===== src/rtl/spi_multidev_ctrl.sv =====
// ZXUNO-mapped SPI master for up to 8 devices sharing sclk/mosi, with per-device chip select and CPOL/CPHA modes.
// Define SPI_DIVIDER_EN to make the sclk divider register (REG_DIV) writable; otherwise sclk = clk/2.
module spi_multidev_ctrl #(
  parameter int          NDEV     = 4,
  parameter logic [7:0]  REG_CS   = 8'h02,
  parameter logic [7:0]  REG_DATA = 8'h03,
  parameter logic [7:0]  REG_CTRL = 8'h04,
  parameter logic [7:0]  REG_DIV  = 8'h05
) (
  input  logic            clk,
  input  logic            rst_n,
  input  logic [7:0]      addr,
  input  logic            ior,
  input  logic            iow,
  input  logic [7:0]      din,
  output logic [7:0]      dout,
  output logic            oe,
  output logic            wait_n,
  output logic [NDEV-1:0] spi_cs_n,
  output logic            sclk,
  output logic            mosi,
  input  logic [NDEV-1:0] miso_in,
  output logic [1:0]      dbg_state
);

  typedef enum logic [1:0] {IDLE = 2'd0, SHIFT = 2'd1, DONE = 2'd2} state_t;

  localparam logic [3:0] NDEV_W = 4'(NDEV);

  state_t     state;
  logic       ior_q, iow_q;
  logic       cs_valid;
  logic [2:0] cs_idx;
  logic       cpol, cpha;
  logic [7:0] div_val;
  logic [7:0] div_cnt;
  logic [3:0] hp;
  logic [7:0] tx_sr, rx_sr, rx_reg;

  logic       rd_pulse, wr_pulse, busy, cs_ok, hp_end, start_go, miso_bit;
  logic [3:0] hp_nx;
  logic [7:0] start_data, miso_pad;

`ifdef SPI_DIVIDER_EN
  logic [7:0] div_q;
  assign div_val = div_q;
`else
  assign div_val = 8'h00;
`endif

  assign rd_pulse  = ior & ~ior_q;
  assign wr_pulse  = iow & ~iow_q;
  assign busy      = (state != IDLE);
  assign cs_ok     = !din[7] && ({1'b0, din[2:0]} < NDEV_W);
  assign hp_end    = (div_cnt == div_val);
  assign hp_nx     = hp + 4'd1;
  assign dbg_state = state;

  // A DATA read only starts a dummy transfer when no write is being decoded in the same cycle.
  always_comb begin
    start_go   = (state == IDLE) && (addr == REG_DATA) && (wr_pulse || rd_pulse);
    start_data = wr_pulse ? din : 8'hFF;
  end

  always_comb begin
    miso_pad             = 8'hFF;
    miso_pad[NDEV-1:0]   = miso_in;
    miso_bit             = cs_valid ? miso_pad[cs_idx] : 1'b1;
  end

  always_comb begin
    dout = 8'h00;
    oe   = 1'b0;
    if (ior) begin
      if (addr == REG_CS) begin
        oe   = 1'b1;
        dout = {busy, 4'b0000, cs_idx};
      end else if (addr == REG_DATA) begin
        oe   = 1'b1;
        dout = rx_reg;
      end else if (addr == REG_CTRL) begin
        oe   = 1'b1;
        dout = {6'b000000, cpol, cpha};
      end
`ifdef SPI_DIVIDER_EN
      else if (addr == REG_DIV) begin
        oe   = 1'b1;
        dout = div_q;
      end
`endif
    end
  end

  // Half-period k drives sclk = CPOL^CPHA^k[0]; entering an odd k samples miso, entering an even k shifts mosi.
  always_ff @(posedge clk or negedge rst_n) begin
    if (!rst_n) begin
      state    <= IDLE;
      ior_q    <= 1'b0;
      iow_q    <= 1'b0;
      cs_valid <= 1'b0;
      cs_idx   <= 3'b111;
      spi_cs_n <= '1;
      cpol     <= 1'b0;
      cpha     <= 1'b0;
`ifdef SPI_DIVIDER_EN
      div_q    <= 8'h00;
`endif
      div_cnt  <= 8'h00;
      hp       <= 4'd0;
      tx_sr    <= 8'h00;
      rx_sr    <= 8'h00;
      rx_reg   <= 8'hFF;
      sclk     <= 1'b0;
      mosi     <= 1'b1;
      wait_n   <= 1'b1;
    end else begin
      ior_q <= ior;
      iow_q <= iow;
      case (state)
        IDLE: begin
          sclk <= cpol;
          mosi <= 1'b1;
          if (wr_pulse && addr == REG_CS) begin
            cs_valid <= cs_ok;
            cs_idx   <= cs_ok ? din[2:0] : 3'b111;
            for (int i = 0; i < NDEV; i++)
              spi_cs_n[i] <= !(cs_ok && din[2:0] == 3'(i));
          end else if (wr_pulse && addr == REG_CTRL) begin
            cpha <= din[0];
            cpol <= din[1];
            sclk <= din[1];
          end
`ifdef SPI_DIVIDER_EN
          else if (wr_pulse && addr == REG_DIV) begin
            div_q <= din;
          end
`endif
          if (start_go) begin
            state   <= SHIFT;
            wait_n  <= 1'b0;
            tx_sr   <= start_data;
            mosi    <= start_data[7];
            div_cnt <= 8'h00;
            hp      <= 4'd0;
            sclk    <= cpol ^ cpha;
          end
        end
        SHIFT: begin
          if (hp_end) begin
            div_cnt <= 8'h00;
            if (hp == 4'd15) begin
              state <= DONE;
              sclk  <= cpol;
              mosi  <= 1'b1;
            end else begin
              hp   <= hp_nx;
              sclk <= cpol ^ cpha ^ hp_nx[0];
              if (hp_nx[0]) begin
                rx_sr <= {rx_sr[6:0], miso_bit};
              end else begin
                mosi  <= tx_sr[6];
                tx_sr <= {tx_sr[6:0], 1'b0};
              end
            end
          end else begin
            div_cnt <= div_cnt + 8'd1;
          end
        end
        DONE: begin
          rx_reg <= rx_sr;
          wait_n <= 1'b1;
          state  <= IDLE;
        end
        default: state <= IDLE;
      endcase
    end
  end

endmodule

===== config.mk =====
export PLATFORM = ihp-sg13g2
export DESIGN_NAME = spi_multidev_ctrl
export DESIGN_NICKNAME = d
export VERILOG_FILES = /design/src/rtl/spi_multidev_ctrl.sv
export SDC_FILE = /design/constraint.sdc
export NUM_CORES = 1
export LEC_CHECK = 0
export BUFFER_PORTS_ARGS = -buffer_cell sg13g2_buf_4
export CAP_MARGIN = 20
export CORE_MARGIN = 17
export CORE_UTILIZATION = 58
export CTS_BUF_LIST = sg13g2_buf_4 sg13g2_buf_8
export DETAILED_ROUTE_END_ITERATION = 7
export GPL_ROUTABILITY_DRIVEN = 0
export PLACE_DENSITY = 0.84
export SLEW_MARGIN = 30
export SYNTH_ARGS = -nofsm -noshare
export SYNTH_HDL_FRONTEND = slang
export SYNTH_SLANG_ARGS = --single-unit

===== constraint.sdc =====
create_clock -name clk -period 1.4 [get_ports clk]
set_input_delay 0 -clock clk [delete_from_list [all_inputs] [get_ports clk]]
set_output_delay 0 -clock clk [all_outputs]
set_load 0.01 [all_outputs]

==> results.md, run 1 <==
- Post-layout instance area: approximately 0.0057 mm^2
- Number of buffers on the longest clock path: 2
- Total power: approximately 2600 uW
- Number of global-route vias before repair: between 2,000 and 2,500
- Die outline width: roughly 120 um
- Global routing usage summed across all routing layers: about 7.4%
- Clock tree from TritonCTS: done
- Netlist area before placement: 0.004730 mm^2
- First-pass GRT wire length: between 10,000 and 15,000 um
- Crit path time final: 1231 ps
- Class of the most critical setup path: reg2reg
- Length of the first detailed-routing pass in iterations: 4
- Data arrival time of the critical path: 1350 ps
- Fraction of the yosys area taken by sequential cells: between 50 and 60%
- Routed wl Metal3: between 3000 and 4000 um
- Worst-Skew Late Latency: roughly 230 ps
- Global-route congestion overflow total: 0
- Startpoint type of the worst setup path: flip-flop
- Placeable core area: between 0.007 and 0.008 mm^2
- Dpl cell area: around 0.0054 mm^2
- Tightest slew margin relative to the limit: roughly 85%
- Distinct cell type count of the synthesized netlist: 34
- Per-cell routed wire length: ~23 um
- Result of the run: complete, no violations
- IO Count: 42
- VDD IR max: ~0.0047 V
- Area delta synth->final: 20.45%
- Wire length on Metal4: about 230 um
- CP max-delay cell: sg13g2_dfrbpq_1
- Power per standard cell area: between 400 and 500 mW/mm^2
- Most frequent standard cell in the layout excluding fill and tap cells: sg13g2_dfrbpq_1
- Worst min-delay path category: in2reg
- Register bit count reported by yosys: 52
- Die Y: about 120 um
- Peak Freq: just over 0.8 GHz
- Final worst-path cycle share: between 80 and 90%
- Inserted Clock Buffers: 9
- Wire length on Metal2: between 4000 and 5000 um
- Count of pins over their slew limit: 0
- Hold_ws: around 57 ps
- Utilization after layout: about three quarters
- Max H-tree Level: 3
- Tap cell instance count: 0
- Diodes inserted: 0
- Per-instance average area after synthesis: ~18 um^2
- Maximum number of pins on one net before global-route repair: 9
- Clock Sink Count: between 50 and 60
- Proportion of netlist area held by the largest area contributor: 53.86%
- Detailed-route vias per instance: roughly 6
- Gate Count Post-Synth: roughly 270
- Residual DRC: 0
- DRT antenna net count: 0
- Critical path required time: about 1500 ps
- IO Port Bufs: 41
- Pins over their fanout limit: 0
- Sum of buffers and inverters on the critical path: 1
- Worst Tran Pin Value: between 300 and 400 ps
- Clock-pin slew reported for the worst setup and hold paths after clock tree synthesis: 50 ps
- RSZ-0062 raised after global routing: false
- Share of layout cells above drive strength 1: between 10% and 20%
- Leading area contributor after synthesis: sg13g2_dfrbpq_1
- Number of antenna violations at the first check in global routing: 0
- Total negative setup slack: 0 ps
- Net count of the finished layout: between 300 and 400
- HPWL reported at the end of detailed placement: between 6000 and 7000 um
- Via count: 2,057
- Max Clock Skew: approximately 6.6 ps
- Crit path max-delay family: simple AND/OR/NAND/NOR gates
- Die ar.: 0.01545 mm^2
- Highest cell delay on the worst timing path: 210 ps
- Number of standard-cell rows in the floorplan: 23
- Leakage power: around 0.17 uW
- Crit-path cells: nor4_1 > and2_1 > nand4_1 > a21oi_2 > buf_8 > mux2_1
- Number of nets in the synthesized netlist: between 200 and 300
- Count of maximum capacitance violations: 0
- Highest net fanout along the worst path: 7
- Main area contributors after synthesis: sg13g2_dfrbpq_1 54%, sg13g2_mux2_1 8.4%, sg13g2_o21ai_1 5.4%
- Number of synthesis warnings: 1
- Cell at the root of the clock tree: sg13g2_buf_4
- Initial core utilization: between 60% and 70%
- Fillers: 338
- Routed WL: around 8000 um
- Final setup violation count: 0
- Starting DRT DRC Count: ~110
- Top metal layer carrying routed signals: Metal4
- Kind of end point of the critical path: flip-flop
- Fin. Hold Viols: 0
- Most frequent cells in the layout: 52 x sg13g2_dfrbpq_1, 50 x sg13g2_buf_4, 28 x sg13g2_o21ai_1
==> cell type report <==
class	instances	area (um^2)	share of cell area (%)
inverter	23	125.2	2.197
clock buffer	9	130.6	2.293
multi-input combinational	184	1978	34.71
timing repair buffer	71	894.5	15.70
clock inverter	4	21.77	0.3822
sequential	52	2547	44.71
==> power breakdown <==
group	switching [uW]	internal, uW	total [uW]
Clock	312	246	558
Combinational	53.8	63.1	117
Sequential	2.92	1960	1960
Total	369	2260	2630
==> what timing repair did <==
| action | in CTS | in global routing |
|---|---|---|
| gates resized for setup | 0 | 2 |
| setup endpoints to repair | 0 | 14 |
| hold buffers | 7 | 0 |
| setup buffers | 0 | 1 |
| endpoints found under the hold margin | 10 | 0 |
==> synth_stat cells <==
cell type / instances
sg13g2_nor2b_2: 2
sg13g2_a22oi_1: 5
sg13g2_nand4_1: 5
sg13g2_nand3b_1: 3
sg13g2_mux4_1: 1
sg13g2_a21oi_2: 2
sg13g2_and3_1: 3
sg13g2_nand2b_1: 8
sg13g2_nor4_1: 4
sg13g2_mux2_1: 22
sg13g2_mux2_2: 2
sg13g2_nor2_2: 1
sg13g2_dfrbpq_1: 52
sg13g2_buf_2: 2
sg13g2_o21ai_1: 28
sg13g2_and2_1: 2
sg13g2_and4_1: 1
sg13g2_nor2b_1: 3
sg13g2_nor4_2: 1
sg13g2_or2_1: 3
sg13g2_a21oi_1: 11
sg13g2_or4_1: 1
sg13g2_xor2_1: 2
sg13g2_nor3_1: 13
sg13g2_buf_1: 5
sg13g2_xnor2_1: 3
sg13g2_buf_4: 1
sg13g2_buf_8: 1
sg13g2_nand2_1: 24
sg13g2_nor2_1: 23
sg13g2_nand3_1: 7
sg13g2_or2_2: 1
sg13g2_a21o_1: 3
sg13g2_inv_1: 23
==> metrics by stage <==
step,cells,setup WS (ps)
3_3_place_gp,322,121.4
6_report,343,169.1
2_1_floorplan,268,202.0
3_5_place_dp,322,67.02
4_1_cts,342,49.52
5_1_grt,343,63.13
==> worst reg2reg max path, stage by stage, from the launching register on <==
cell,delay (ps)
sg13g2_dfrbpq_1,210
sg13g2_nor4_1,210
sg13g2_and2_1,170
sg13g2_nand4_1,160
sg13g2_a21oi_2,110
sg13g2_buf_8,110
sg13g2_mux2_1,160
==> worst paths after layout <==
path                            slack, ps          to       start  depth (start not counted)
worst max-delay path                  170    tx_sr[5]  div_cnt[4]                          6
worst min-delay path                   60    tx_sr[6]      din[6]                          4
worst max register to register        170    tx_sr[5]  div_cnt[4]                          6
worst min register to register        280   rx_reg[7]    rx_sr[7]                          1
max in group asynchronous             610  div_cnt[7]       rst_n                          4
min in group asynchronous             350    cs_valid       rst_n                          2
==> logic make-up after synthesis <==
group	after synthesis	synth area share [%]
compound gates	49	10.05
xor+xnor	5	1.534
buf+inv	32	4.603
flops	52	53.86
mux	25	10.09
simple gates	105	19.87
==> metal layers <==
layer	track usage, %	vias to the layer above
Metal1	-	1116
Metal4	0	0
Metal2	18.74	900
Metal3	11.74	41
Metal5	0	-
Power figures use the tool's default switching activity.
==> inputs of run 2 (changes only) <==
clock period = 1.2 ns   (was 1.4 ns; I/O delays follow)
==> run 2 against run 1 <==
Against the previous run: clock skew about the same; maximum frequency increased by 10%; setup slack got worse by 86 ps; sequential share of layout area decreased by 1.1 points; sequential power increased by 17%; clock power increased by 15%; total power increased by 16%; first-iteration DRC count decreased by 11%; non-clock buffer count increased by 14; critical path depth unchanged; highest routed layer is now Metal5.
==> results.md, run 2 (synthesis results as in run 1) <==
- Power per standard cell area: 524.3 mW/mm^2 (was 462.4 mW/mm^2)
- Diodes inserted: 0 (unchanged)
- Hold_ws: 60.48 ps (was 57.46 ps)
- VDD IR max: 0.004276 V (was 0.004681 V)
- Area delta synth->final: 23.51% (was 20.45%)
- Class of the most critical setup path: reg2reg (unchanged)
- Maximum number of pins on one net before global-route repair: 9 (unchanged)
- Dpl cell area: 0.005509 mm^2 (was 0.005394 mm^2)
- DRT antenna net count: 0 (unchanged)
- Final worst-path cycle share: 93.11% (was 87.92%)
- Fillers: 336 (was 338)
- Tap cell instance count: 0 (unchanged)
- Global routing usage summed across all routing layers: 7.706% (was 7.402%)
- Crit path max-delay family: simple AND/OR/NAND/NOR gates (unchanged)
- Critical path required time: 1310 ps (was 1520 ps)
- Crit-path cells: nor4_2 > and2_2 > nand4_1 > a21oi_2 > buf_8 > mux2_1 (was nor4_1 > and2_1 > nand4_1 > a21oi_2 > buf_8 > mux2_1)
- Routed WL: 8218 um (was 7913 um)
- RSZ-0062 raised after global routing: false (unchanged)
- Peak Freq: 0.8950 GHz (was 0.8124 GHz)
- Residual DRC: 0 (unchanged)
- Pins over their fanout limit: 0 (unchanged)
- Startpoint of the worst register-to-register path: div_cnt[1] (was div_cnt[4])
- Sum of buffers and inverters on the critical path: 1 (unchanged)
- Die ar.: 0.01545 mm^2 (unchanged)
- Via count: 2,108 (was 2,057)
- Tightest slew margin relative to the limit: 89.53% (was 85.10%)
- Fin. Hold Viols: 0 (unchanged)
- Portion of total power attributed to combinational logic: 4.5% (was 4.4%)
- Worst min-delay path category: in2reg (unchanged)
- CP max-delay cell: sg13g2_dfrbpq_1 (unchanged)
- Number of antenna violations at the first check in global routing: 0 (unchanged)
- Number of global-route vias before repair: 2,234 (was 2,134)
- Inserted Clock Buffers: 9 (unchanged)
- Most frequent standard cell in the layout excluding fill and tap cells: sg13g2_dfrbpq_1 (unchanged)
- Data arrival time of the critical path: 1230 ps (was 1350 ps)
- Clock tree from TritonCTS: done (unchanged)
- Crit path time final: 1117 ps (was 1231 ps)
- Share of layout cells above drive strength 1: 19.33% (was 18.37%)
- Fraction of power consumed by sequential logic: 74.6% (was 74.4%)
- Detailed-route vias per instance: 5.905 (was 5.997)
- Number of standard-cell rows in the floorplan: 23 (unchanged)
- Initial core utilization: 60.61% (unchanged)
- Die outline width: 124.3 um (unchanged)
- First-pass GRT wire length: 13,490 um (was 13,000 um)
- Startpoint type of the worst setup path: flip-flop (unchanged)
- Switching portion of total power: 13.65% (was 14.01%)
- Starting DRT DRC Count: 94 (was 106)
- IO Count: 42 (unchanged)
- Leakage power: 0.1624 uW (was 0.1727 uW)
- Critical Path Start: div_cnt[1] (was div_cnt[4])
- Utilization after layout: 74.87% (was 73.01%)
- Clock power share: 20.9% (was 21.2%)
- Internal power: 2645 uW (was 2265 uW)
- Power dissipated by switching net loads: 418.1 uW (was 369.1 uW)
- Number of buffers on the longest clock path: 2 (unchanged)
- Post-layout instance area: 0.005842 mm^2 (was 0.005697 mm^2)
- Max H-tree Level: 3 (unchanged)
- HPWL reported at the end of detailed placement: 6506 um (was 6074 um)
- Worst Tran Pin Value: 262.4 ps (was 373.7 ps)
- Count of pins over their slew limit: 0 (unchanged)
- Placeable core area: 0.007804 mm^2 (unchanged)
- Highest net fanout along the worst path: 7 (unchanged)
- Setup Slack @ Placement: -79.16 ps (was 67.02 ps)
- Net count of the finished layout: 379 (was 365)
- Clock Sink Count: 52 (unchanged)
- Cell at the root of the clock tree: sg13g2_buf_4 (unchanged)
- Kind of end point of the critical path: flip-flop (unchanged)
- Global-route congestion overflow total: 0 (unchanged)
- Per-cell routed wire length: 23.02 um (was 23.07 um)
- Total negative setup slack: 0 ps (unchanged)
- Most frequent cells in the layout: 52 x sg13g2_dfrbpq_1, 50 x sg13g2_buf_4, 30 x sg13g2_buf_1 (was 52 x sg13g2_dfrbpq_1, 50 x sg13g2_buf_4, 28 x sg13g2_o21ai_1)
- Length of the first detailed-routing pass in iterations: 4 (unchanged)
- Worst-Skew Late Latency: 230 ps (about the same)
- Crit path setup slack, layout: 82.63 ps (was 169.1 ps)
- IO Port Bufs: 41 (unchanged)
- Max Clock Skew: 6.728 ps (was 6.565 ps)
- Highest cell delay on the worst timing path: 190 ps (was 210 ps)
- Clock-pin slew reported for the worst setup and hold paths after clock tree synthesis: 50 ps (about the same)
- Count of maximum capacitance violations: 0 (unchanged)
- Final setup violation count: 0 (unchanged)
- Worst hold start: din[3] (was din[6])
- Die Y: 124.3 um (unchanged)
- Result of the run: complete, no violations (unchanged)
==> run 2: final timing paths <==
check                              to  depth (start not counted)  slack, ps
min in group asynchronous   cs_idx[0]                          2        350
setup reg to reg             tx_sr[6]                          6         80
hold / removal               tx_sr[3]                          4         60
hold reg to reg             rx_reg[5]                          2        290
setup / recovery             tx_sr[6]                          6         80
max in group asynchronous  div_cnt[6]                          4        400
==> run 2: tightest hold or removal path: stages <==
cell	delay, ps
sg13g2_buf_4	60
sg13g2_nor3_1	40
sg13g2_a21oi_1	40
sg13g2_mux2_1	80
==> run 2: power groups by stage <==
stage / sequential, uW / combinational [uW] / clock (uW)
2_1_floorplan: 2320 / 39.2 / 0
3_3_place_gp: 2320 / 118 / 0
3_5_place_dp: 2320 / 122 / 0
4_1_cts: 2290 / 137 / 655
5_1_grt: 2280 / 149 / 718
6_report: 2290 / 138 / 639
==> run 2: layer usage <==
metal   GRT usage (%)  vias up  wire length (um)
Metal4        0.06165        3               167
Metal2          19.67      923              4455
Metal1              -     1142                 -
Metal5              0        -                12
Metal3          12.06       40              3582
==> run 2: final cells by class <==
class                      instances  area, um^2  share of cell area [%]
multi-input combinational        184        1990                   34.07
inverter                          23       125.2                   2.143
sequential                        52        2547                   43.60
clock inverter                     4       21.77                  0.3727
clock buffer                       9       130.6                   2.236
timing repair buffer              85        1027                   17.58
==> run 2: what timing repair did <==
| item | CTS | global route |
|---|---|---|
| hold buffers | 8 | 0 |
| pin swaps | 1 | 2 |
| resized for setup | 2 | 3 |
| setup endpoints to repair | 14 | 7 |
| endpoints found under the hold margin | 15 | 0 |
| setup buffers | 1 | 0 |
==> run 2: stage by stage <==
stage,std cells,power [uW]
after floorplan,268,2356
after global placement,335,2435
after detailed placement,335,2439
after CTS,357,3078
after global routing,357,3150
final,357,3063
